==> config.mk <==
export PLATFORM = asap7
export DESIGN_NAME = semafor_auto_temporizat
export DESIGN_NICKNAME = d
export VERILOG_FILES = /design/src/rtl/semafor_auto_temporizat.sv
export SDC_FILE = /design/constraint.sdc
export NUM_CORES = 1
export LEC_CHECK = 0
export ABC_AREA = 1
export BUFFER_PORTS_ARGS = -buffer_cell BUFx3_ASAP7_75t_R
export CORE_AREA = 1.2 1.2 6.9 7.1
export CORNER = TC
export DETAILED_ROUTE_END_ITERATION = 8
export DIE_AREA = 0 0 8.1 8.3
export PLACE_DENSITY = 0.77
export SLEW_MARGIN = 20
export SYNTH_ARGS = -nofsm -noshare
export SYNTH_HDL_FRONTEND = slang
export SYNTH_SLANG_ARGS = --single-unit
==> constraint.sdc <==
# times in ps, capacitances in fF
create_clock -name clk_i -period 660 [get_ports clk_i]
set_clock_uncertainty 10 [all_clocks]
set_input_delay 33 -clock clk_i [delete_from_list [all_inputs] [get_ports clk_i]]
set_output_delay 33 -clock clk_i [all_outputs]
set_load 1 [all_outputs]
==> src/rtl/semafor_auto_temporizat.sv <==
// Vehicle signal head for one approach. Runs red -> green -> yellow ->
// all-red clearance from a shared tick, enforces a minimum green and
// offers a night blinking-yellow mode.
module semafor_auto_temporizat #(
    parameter int CNT_W        = 8,
    parameter int T_VERDE_MIN  = 10,
    parameter int T_GALBEN     = 3,
    parameter int T_ROSU_TOTAL = 2,
    parameter int T_BLINK      = 1
) (
    input  logic             clk_i,
    input  logic             rst_n_i,
    input  logic             enable_i,
    input  logic             tick_i,
    input  logic             cerere_verde_i,
    input  logic             cedare_i,
    input  logic             mod_noapte_i,
    output logic             Rosu_auto_o,
    output logic             Galben_auto_o,
    output logic             Verde_auto_o,
    output logic             liber_o,
    output logic [2:0]       stare_o,
    output logic [CNT_W-1:0] timp_ramas_o
);

    typedef enum logic [2:0] {
        ROSU       = 3'b000,
        VERDE      = 3'b001,
        GALBEN     = 3'b010,
        ROSU_TOTAL = 3'b011,
        NOAPTE     = 3'b100
    } stare_t;

    localparam logic [CNT_W-1:0] LD_VERDE  = CNT_W'(T_VERDE_MIN);
    localparam logic [CNT_W-1:0] LD_GALBEN = CNT_W'(T_GALBEN);
    localparam logic [CNT_W-1:0] LD_RT     = CNT_W'(T_ROSU_TOTAL);
    localparam logic [CNT_W-1:0] LD_BLINK  = CNT_W'(T_BLINK);

    stare_t           stare_q, stare_d;
    logic [CNT_W-1:0] timer_q, timer_d;
    logic             blink_q, blink_d;
    logic             timer_zero;

    assign timer_zero = (timer_q == '0);

    // State, phase timer and blink phase; everything freezes while disabled.
    always_ff @(posedge clk_i or negedge rst_n_i) begin
        if (!rst_n_i) begin
            stare_q <= ROSU;
            timer_q <= '0;
            blink_q <= 1'b0;
        end else if (enable_i) begin
            stare_q <= stare_d;
            timer_q <= timer_d;
            blink_q <= blink_d;
        end
    end

    // Next state: timer counts down on ticks, phase changes reload it.
    // Exits are taken as soon as the timer reads zero, without a tick.
    always_comb begin
        stare_d = stare_q;
        blink_d = blink_q;
        timer_d = timer_q;
        if (tick_i && !timer_zero) timer_d = timer_q - 1'b1;
        case (stare_q)
            ROSU: begin
                if (mod_noapte_i) begin
                    stare_d = NOAPTE;
                    timer_d = LD_BLINK;
                end else if (cerere_verde_i) begin
                    stare_d = VERDE;
                    timer_d = LD_VERDE;
                end
            end
            VERDE: begin
                // Yield only once minimum green has elapsed; an early
                // cedare_i pulse is deliberately forgotten.
                if (timer_zero && (cedare_i || mod_noapte_i)) begin
                    stare_d = GALBEN;
                    timer_d = LD_GALBEN;
                end
            end
            GALBEN: begin
                if (timer_zero) begin
                    stare_d = ROSU_TOTAL;
                    timer_d = LD_RT;
                end
            end
            ROSU_TOTAL: begin
                if (timer_zero) begin
                    if (mod_noapte_i) begin
                        stare_d = NOAPTE;
                        timer_d = LD_BLINK;
                    end else begin
                        stare_d = ROSU;
                    end
                end
            end
            NOAPTE: begin
                // Leaving night mode always passes through clearance.
                if (!mod_noapte_i) begin
                    stare_d = ROSU_TOTAL;
                    timer_d = LD_RT;
                    blink_d = 1'b0;
                end else if (timer_zero) begin
                    timer_d = LD_BLINK;
                    blink_d = ~blink_q;
                end
            end
            default: begin
                // Corrupted code: fall back to a full clearance interval.
                stare_d = ROSU_TOTAL;
                timer_d = LD_RT;
                blink_d = 1'b0;
            end
        endcase
    end

    // Lamp decode; any non-driving state shows red.
    always_comb begin
        Rosu_auto_o   = 1'b1;
        Galben_auto_o = 1'b0;
        Verde_auto_o  = 1'b0;
        case (stare_q)
            VERDE: begin
                Rosu_auto_o  = 1'b0;
                Verde_auto_o = 1'b1;
            end
            GALBEN: begin
                Rosu_auto_o   = 1'b0;
                Galben_auto_o = 1'b1;
            end
            NOAPTE: begin
                Rosu_auto_o   = 1'b0;
                Galben_auto_o = blink_q;
            end
            default: Rosu_auto_o = 1'b1;
        endcase
    end

    assign liber_o      = (stare_q == ROSU);
    assign stare_o      = stare_q;
    assign timp_ramas_o = timer_q;

endmodule

==> metrics.md, run 1 <==
| Metric | Value |
|---|---|
| Comb pwr share | 0.722 |
| Cells along the critical path | NAND2x2, INVx2, NAND2x2, NOR2x2, AOI21x1, NAND3x1, OR2x2, OAI21x1 |
| Clk slew on worst S/H paths | about 25 ps |
| Cell Pwr Density | 11000 nW/um^2 |
| Number of cell rows | 21 |
| Clk sinks | 12 |
| Layout area overhead | 23.1% |
| Chip width | 8.10 um |
| Fraction of layout cells with a size suffix above 1 | 0.343 |
| Final setup fails | 0 |
| Total power | between 0.0002 and 0.00025 W |
| Worst Setup Path Type | flip-flop to flip-flop |
| CTS tree | done |
| CP arrival | 317 ps |
| Buffers on Ports | 21 |
| Tmin final | 300 ps |
| Crit end category | flip-flop |
| Post-CTS Setup Bufs | 0 |
| R2R Path End | stare_o[1] |
| Fill cells | 186 |
| Largest net degree at the start of global routing | 13 |
| Vias per cell | around 5.6 |
| Warnings from Yosys | 1 |
| Seq pwr share | 0.202 |
| R2r setup slk | approximately 360 ps |
| Pint | about 0.00011 W |
| Mapped cell area | ~17 sq um |
| Type of the worst min-delay path | input port to flip-flop |
| Switching Fraction | 0.530 |
| Diodes inserted | 0 |
| Iter 0 DRT Violations | 11 |
| Die area | 67.2 sq um |
| Pre-CTS setup slack | roughly 350 ps |
| Final wirelength | 305 um |
| CP Max Fanout | 4 |
| Max Used Layer | M5 |
| Routed length on M2 | between 100 and 150 um |
| Via count | 1204 |
| Pleak | about 15 nW |
| Placer congestion estimate | a little under 0.5 |
| Outcome | complete, no violations |
| Clock power frac | 0.076 |
| Sequential area share after synthesis | 0.269 |
| RSZ-0062 raised after global routing | no |
| Highest Clock Rate | approximately 3300 MHz |
| Slowest library cell on the worst path | DFFASRHQNx1 |
| Setup TNS | 0 ps |
| Most used cell, CP | NAND2x2 |
| R2r startpoint | stare_o[1] |
| Htree depth | 1 |
| Core area | about 32 sq um |
| MaxCap Viol Count | 0 |
| Final HPWL DP | between 200 and 300 um |
| GR Overflow Total | 0 |
| Drt first pass iters | 2 |
| Startpoint Class | flip-flop |
| Setup crit start | stare_o[1] |
| Worst-Margin Slew | between 80 and 90 ps |
| Total GRT Usage | 0.0605 |
| Critical Path Max Stage Delay | 91 ps |
| Clock Latency Late Sink | approximately 42 ps |
| VDD IR max | ~5600 uV |
| Nets@finish | 180 |
| Clock root buffer | BUFx2 |
| M3 routed WL | about 160 um |
| Max_slew headroom | 0.744 |
| I/O pins | 22 |
| Clock buffer count from CTS | 3 |
| Tcrit/Tclk final | 0.455 |
| Post-route ant nets | 0 |
| Die H | about 8.3 um |
| Cts hold-fix bufs | 2 |
| Setup WS post-layout | 360 ps |
| Hold Violations, Final | 0 |
| Net Sw Power | around 0.00012 W |
| Vias in the first global route | 1186 |
| Critical Path RT | between 600 and 700 ps |
| Setup crit end | stare_o[1] |
| Clk buf depth | 2 |
| Utilization after layout | 0.653 |
| WL per Instance | roughly 1.4 um |
| FF-to-FF path depth | 8 |
| Starting Density | 0.531 |
| Yosys reg bits | 12 |
| Post-CTS resize count | 0 |
| M4 WL | 18 um |
| Synth cell types | 27 |
| Avg Cell Area, Syn | approximately 0.12 sq um |
| DRC errors left | 0 |
| Global-route wire length before repair | approximately 530 um |
| Syn Inst Count | roughly 140 |
| Slew Viols, Final | 0 |
-- placed cells by master (no fill, tap or decap) --
cell type and instances:
OR3x1 3, TIEHIx1 12, NOR3x2 1, INVx5 1
AND3x4 1, DFFASRHQNx1 12, INVx4 1, NAND2x1 14
INVx3 1, OR2x2 2, NOR2x2 6, OAI21x1 15
AO21x1 3, AOI21x1 12, BUFx3 21, OA21x2 4
AOI22x1 1, BUFx2 5, INVx1 20, OA211x2 2
INVx2 3, AND3x1 2, NAND3x1 5, NOR2x1 13
AND2x2 3, XOR2x1 1, XOR2x2 1, NAND2x2 6
BUFx8 1
-- area by class of cell --
class                           instances  area [sq um]  share of cell area
Inverter                               26          1.31              0.0631
Clock buffer                            4         0.394              0.0189
Sequential cell                        12          4.55               0.219
Tap cell                               42          1.22              0.0589
Multi-Input combinational cell         95          10.8               0.520
Tie cell                               12         0.525              0.0252
Timing Repair Buffer                   23          1.98              0.0953
-- routing by layer --
metal / vias to the layer above / track usage
M7: - / 0
M6: 0 / 0
M5: 0 / 0.0240
M4: 20 / 0.0180
M3: 46 / 0.127
M2: 650 / 0.125
M1: 488 / -
-- cells in the mapped netlist (all sizes together) --
cell type	number	area share
AND2	3	0.016
AND3	3	0.022
AO21	3	0.016
AOI21	12	0.083
AOI22	1	0.0086
BUF	2	0.010
DFFASRHQN	12	0.27
INV	26	0.078
NAND2	20	0.12
NAND3	5	0.047
NOR2	19	0.12
NOR3	1	0.017
OA21	4	0.024
OA211	2	0.014
OAI21	15	0.10
OR2	2	0.010
OR3	3	0.016
TIEHI	1	0.0026
XOR2	2	0.020
-- critical path, delay by kind of cell (launching register included) --
family | cells | cell delay [ps]
DFF | 1 | 91
AOI/OAI and AO/OA | 2 | 36
buffers and inverters | 1 | 16
and+or+nand+nor | 5 | 130
-- power by group through the flow --
stage | clock, W | combinational [W] | sequential, W
after floorplan | 0 | 0.000135 | 0.0000460
after global placement | 0 | 0.000165 | 0.0000468
after detailed placement | 0 | 0.000166 | 0.0000473
after CTS | 0.0000178 | 0.000167 | 0.0000466
after global routing | 0.0000188 | 0.000175 | 0.0000472
final | 0.0000175 | 0.000165 | 0.0000462
-- registers in the layout, indices dropped and copies added, names as in the netlist --
register,count
blink_q,1
timp_ramas_o,8
stare_o,3
-- kinds of logic after synthesis --
logic type,share of synthesized area
other,0.00259
buffers and inverters,0.0880
AO/OA/AOI/OAI,0.248
XOR/XNOR,0.0198
flip-flops,0.269
AND/OR/NAND/NOR,0.372
-- metrics by stage --
step / hold WS, ps / area (sq um) / std cells
CTS: 4.29 / 20.8 / 214
floorplan: 1.84 / 17.4 / 147
finish: 5.57 / 20.8 / 214
detailed placement: 23.5 / 20.3 / 208
global route: 3.48 / 20.8 / 214
global placement: 23.0 / 20.3 / 208
-- worst min path at each step --
stage / startpoint / to / depth (start not counted)
after global placement: rst_n_i / timp_ramas_o[4] / 1
after floorplan: rst_n_i / blink_q / 0
after detailed placement: rst_n_i / timp_ramas_o[4] / 1
after global routing: enable_i / timp_ramas_o[3] / 3
after CTS: enable_i / timp_ramas_o[3] / 3
final: enable_i / timp_ramas_o[3] / 3
Note: power is estimated with default switching activity, not from simulation.
==> inputs of run 2 (changes only) <==
- clock period: 660 -> 300 ps (I/O delays scaled with it)
==> metrics.md, run 2 (synthesis results as in run 1) <==
| Metric | Value |
|---|---|
| Layout area overhead | 27.5% |
| Critical Path RT | 315 ps |
| Iter 0 DRT Violations | 16 |
| Setup crit start | stare_o[1] |
| R2r startpoint | stare_o[1] |
| Buffers on Ports | 21 |
| Diodes inserted | 0 |
| WL per Instance | approximately 1.4 um |
| Setup TNS | 0 ps |
| Pre-CTS setup slack | between 10 and 15 ps |
| Die H | 8.30 um |
| WHS | ~2.8 ps |
| Die area | roughly 67 sq um |
| Worst-Margin Slew | 77.0 ps |
| CP Max Fanout | 4 |
| Slowest library cell on the worst path | DFFASRHQNx1 |
| Critical Path Max Stage Delay | slightly above 90 ps |
| RSZ-0062 raised after global routing | no |
| Final setup fails | 0 |
| Number of cell rows | 21 |
| Clock root buffer | BUFx2 |
| Hold Violations, Final | 0 |
| Storage element area | approximately 4.5 sq um |
| Fraction of layout cells with a size suffix above 1 | 0.376 |
| Vias in the first global route | about 1300 |
| DRC errors left | 0 |
| Drt first pass iters | 3 |
| Clk sinks | 12 |
| CP arrival | roughly 300 ps |
| I/O pins | 22 |
| Vias per cell | ~5.6 |
| Clk slew on worst S/H paths | 25 ps |
| Most frequent cells in the layout | BUFx3 (27), INVx1 (20), OAI21x1 (15) |
| Global-route wire length before repair | between 500 and 600 um |
| Type of the worst min-delay path | input port to flip-flop |
| Nets@finish | around 190 |
| Max_slew headroom | 0.760 |
| Clock buffer count from CTS | 3 |
| Core area | roughly 32 sq um |
| Placer congestion estimate | about 0.48 |
| Setup WS post-layout | ~13 ps |
| Crit-path leading delay family | simple AND/OR/NAND/NOR gates |
| Via count | 1245 |
| Largest register FFs | 8 |
| Fill cells | about 190 |
| Startpoint Class | flip-flop |
| MaxCap Viol Count | 0 |
| Post-route ant nets | 0 |
| Slew Viols, Final | 0 |
| Most used cell, CP | NAND2x2 |
| Largest net degree at the start of global routing | 13 |
| Htree depth | 1 |
| Most common cell after layout, fill and taps aside | BUFx3 |
| Clock Latency Late Sink | approximately 42 ps |
| Highest Clock Rate | approximately 3500 MHz |
| CTS tree | done |
| Pleak | 16.3 nW |
| Final HPWL DP | 278 um |
| Cell Pwr Density | ~25000 nW/um^2 |
| Starting Density | 0.531 |
| CP Buf/Inv Count | 1 |
| Worst hold start | cerere_verde_i |
| Total GRT Usage | 0.0641 |
| Final wirelength | ~320 um |
| Cells along the critical path | NAND2x2, INVx2, NAND2x2, NOR2x2, AOI21x1, NAND3x1, OR2x2, OAI21x1 |
| Tmin final | around 290 ps |
| VDD IR max | roughly 12000 uV |
| Outcome | complete, no violations |
| Clk buf depth | 2 |
| Tcrit/Tclk final | 0.956 |
| Worst Setup Path Type | flip-flop to flip-flop |
| GR Overflow Total | 0 |
| Crit end category | flip-flop |
| Total power | around 0.00053 W |
| Area of the multi-input gates | 10.8 sq um |
| Chip width | a little over 8 um |
==> run 2: changes by cell type in the layout (fill, tap and decap cells not counted) <==
cell,delta
BUFx2,+3
BUFx3,+6
==> run 2: worst reg2reg max path, stage delays in order, from the launching register on <==
cell         delay [ps]
DFFASRHQNx1          92
NAND2x2              29
INVx2                16
NAND2x2              20
NOR2x2               20
AOI21x1              22
NAND3x1              16
OR2x2                31
OAI21x1              13
==> run 2: final cells by class <==
type / count / share of cell area
inverters: 26 / 0.0609
clock buffers: 4 / 0.0183
repair buffers: 32 / 0.127
well taps: 42 / 0.0568
tie cells: 12 / 0.0244
flip-flops and latches: 12 / 0.211
multi-input cells: 95 / 0.502
==> run 2: layer usage <==
layer	part of all wire	vias up	wire length, um	global-route usage
M5	0.044	0	14	0.0240
M2	0.36	674	115	0.130
M4	0.053	18	17	0.0174
M1	-	506	-	-
M7	0	-	0	0
M3	0.54	47	171	0.139
M6	0	0	0	0
==> run 2: repair_timing <==
action,4_1_cts,5_1_grt
resized for setup,0,0
hold buffers,5,0
endpoints found under the hold margin,17,0
setup buffers,0,0
==> run 2: worst paths after layout <==
path	slack, ps	endpoint	depth (start not counted)
worst max register to register	13	stare_o[2]	8
max in group asynchronous	254	timp_ramas_o[6]	4
worst min register to register	56	blink_q	1
worst max-delay path	13	stare_o[2]	8
worst min-delay path	3	timp_ramas_o[4]	4
min in group asynchronous	5	timp_ramas_o[0]	4
==> run 2: through the flow <==
step	util	instances	area (sq um)
floorplan	-	147	17.4
global placement	0.653	214	20.8
detailed placement	0.653	214	20.8
CTS	0.677	223	21.5
global route	0.677	223	21.5
finish	0.677	223	21.5
==> run 2: power by group <==
part	total, W	leakage, nW	switching [W]	internal (W)
sequential	0.0000973	1.89	0.0000288	0.0000685
combinational	0.000393	14.0	0.000228	0.000165
clock	0.0000385	0.443	0.0000171	0.0000213
==> inputs of run 3 (changes only) <==
- CORE_AREA: 1.2 1.2 6.9 7.1 -> 1.2 1.2 7.1 7.3
- DIE_AREA: 0 0 8.1 8.3 -> 0 0 8.3 8.5
- PLACE_DENSITY: 0.77 -> 0.75
- clock period: 300 -> 250 ps (I/O delays scaled with it)
==> metrics.md, run 3 (synthesis results as in run 1) <==
| Metric | Value |
|---|---|
| DRC errors left | 0 |
| Hold Violations, Final | 0 |
| Drt first pass iters | 2 |
| Placer congestion estimate | roughly 0.47 |
| Outcome | finished with violations |
| Pint | 0.000410 W |
| Critical Path Max Stage Delay | approximately 67 ps |
| Tcrit/Tclk final | 1.06 |
| Worst-Margin Slew | ~57 ps |
| WHS | 0.994 ps |
| Slew Viols, Final | 0 |
| Via count | around 1400 |
| Buffers on Ports | 21 |
| Slowest library cell on the worst path | DFFASRHQNx1 |
| Clk sinks | 12 |
| Post-route ant nets | 0 |
| CP arrival | approximately 280 ps |
| MaxCap Viol Count | 0 |
| Comb pwr share | 0.827 |
| Vias in the first global route | 1353 |
| VDD IR max | 17200 uV |
| Final setup fails | 13 |
| Global-route wire length before repair | between 500 and 600 um |
| Cell Pwr Density | roughly 31000 nW/um^2 |
| CP Max Fanout | 5 |
| Storage element area | around 4.5 sq um |
| Crit end category | flip-flop |
| Failing checks | negative setup slack |
| Highest Clock Rate | about 3800 MHz |
| Clk buf depth | 2 |
| Diodes inserted | 0 |
| CTS tree | done |
| Core area | around 35 sq um |
| Fraction of layout cells with a size suffix above 1 | 0.500 |
| Final wirelength | about 360 um |
| Clock buffer count from CTS | 3 |
| Starting Density | 0.488 |
| I/O pins | 22 |
| Number of cell rows | 22 |
| Most frequent cells in the layout | BUFx3 (53), INVx1 (17), OAI21x1 (15) |
| Pre-CTS setup slack | -26.0 ps |
| Clock root buffer | BUFx2 |
| Die area | about 71 sq um |
| Switching Fraction | 0.471 |
| Total GRT Usage | 0.0662 |
| Pleak | 21.3 nW |
| Most common cell after layout, fill and taps aside | BUFx3 |
| Largest register FFs | 8 |
| Iter 0 DRT Violations | 11 |
| Chip width | around 8.3 um |
| Startpoint Class | flip-flop |
| Placed Cells incl. Taps | between 200 and 250 |
| Final HPWL DP | 287 um |
| Clock power frac | 0.040 |
| Worst Setup Path Type | flip-flop to flip-flop |
| WL per Instance | 1.40 um |
| Setup WS post-layout | -14.9 ps |
| Non-Filler Instances | approximately 250 |
| Cells along the critical path | NAND2x1, NOR2x2, BUFx3, AOI21x1, AOI21x1, INVx2, BUFx6f, OAI21x1, OAI21x1 |
| Area of the multi-input gates | roughly 11 sq um |
| Layout area overhead | 46.6% |
| GR Overflow Total | 0 |
| Seq pwr share | 0.133 |
| Vias per cell | roughly 5.6 |
| Clock Latency Late Sink | roughly 40 ps |
| Critical Path RT | about 260 ps |
| Die H | ~8.5 um |
| Largest net degree at the start of global routing | 13 |
| Clk slew on worst S/H paths | between 20 and 25 ps |
| Setup TNS | -143 ps |
| RSZ-0062 raised after global routing | yes |
| Fill cells | 180 |
| Tmin final | about 260 ps |
| Type of the worst min-delay path | input port to flip-flop |
| Net Sw Power | ~0.00037 W |
| Nets@finish | 219 |
| Max_slew headroom | 0.822 |
| Htree depth | 1 |
-- run 3: worst paths after layout --
path                                 startpoint               to  slack, ps  cells after the start
worst min-delay path               mod_noapte_i  timp_ramas_o[1]          1                      3
worst max-delay path            timp_ramas_o[0]       stare_o[0]        -15                      9
worst max register to register  timp_ramas_o[0]       stare_o[0]        -15                      9
max in group asynchronous               rst_n_i  timp_ramas_o[5]        206                      4
worst min register to register          blink_q          blink_q         58                      1
min in group asynchronous               rst_n_i          blink_q          5                      4
-- run 3: power by group through the flow --
stage                      clock, W  sequential, W  combinational [W]
after floorplan                   0       0.000121           0.000362
after global placement            0       0.000104           0.000588
after detailed placement          0       0.000105           0.000593
after CTS                 0.0000314       0.000103           0.000611
after global routing      0.0000333       0.000105           0.000672
final                     0.0000310       0.000103           0.000641
-- run 3: area by class of cell --
class                   count  area share
flip-flops and latches     12       0.184
multi-input cells          95       0.451
inverters                  26      0.0553
clock buffers               3     0.00883
repair buffers             62       0.228
tie cells                  12      0.0212
well taps                  44      0.0518
-- run 3: layer usage --
metal / GRT usage / up-vias / wire length, um / part of all wire
M7: 0 / - / 0 / 0
M6: 0 / 0 / 0 / 0
M5: 0.0227 / 0 / 14 / 0.039
M4: 0.0219 / 17 / 29 / 0.081
M3: 0.134 / 69 / 180 / 0.51
M2: 0.143 / 762 / 132 / 0.37
M1: - / 564 / - / -
-- run 3: what timing repair did --
| action | in CTS | in global routing |
|---|---|---|
| gates resized for setup | 3 | 5 |
| endpoints found under the hold margin | 17 | 0 |
| setup buffers | 3 | 6 |
| pin swaps | 11 | 9 |
| setup endpoints to repair | 13 | 15 |
| hold buffers | 4 | 0 |
-- run 3: per-stage QoR --
step	area (sq um)	power (W)	util
final	24.8	0.000775	0.715
after CTS	24.0	0.000745	0.694
after global placement	23.2	0.000692	0.669
after floorplan	17.5	0.000483	-
after global routing	24.8	0.000810	0.715
after detailed placement	23.2	0.000698	0.669
-- run 3: critical path, delay by kind of cell, from the launching register on --
kind	cells	cell delay (ps)
AOI/OAI and AO/OA	4	56
buffers and inverters	3	57
DFF	1	67
and+or+nand+nor	2	56
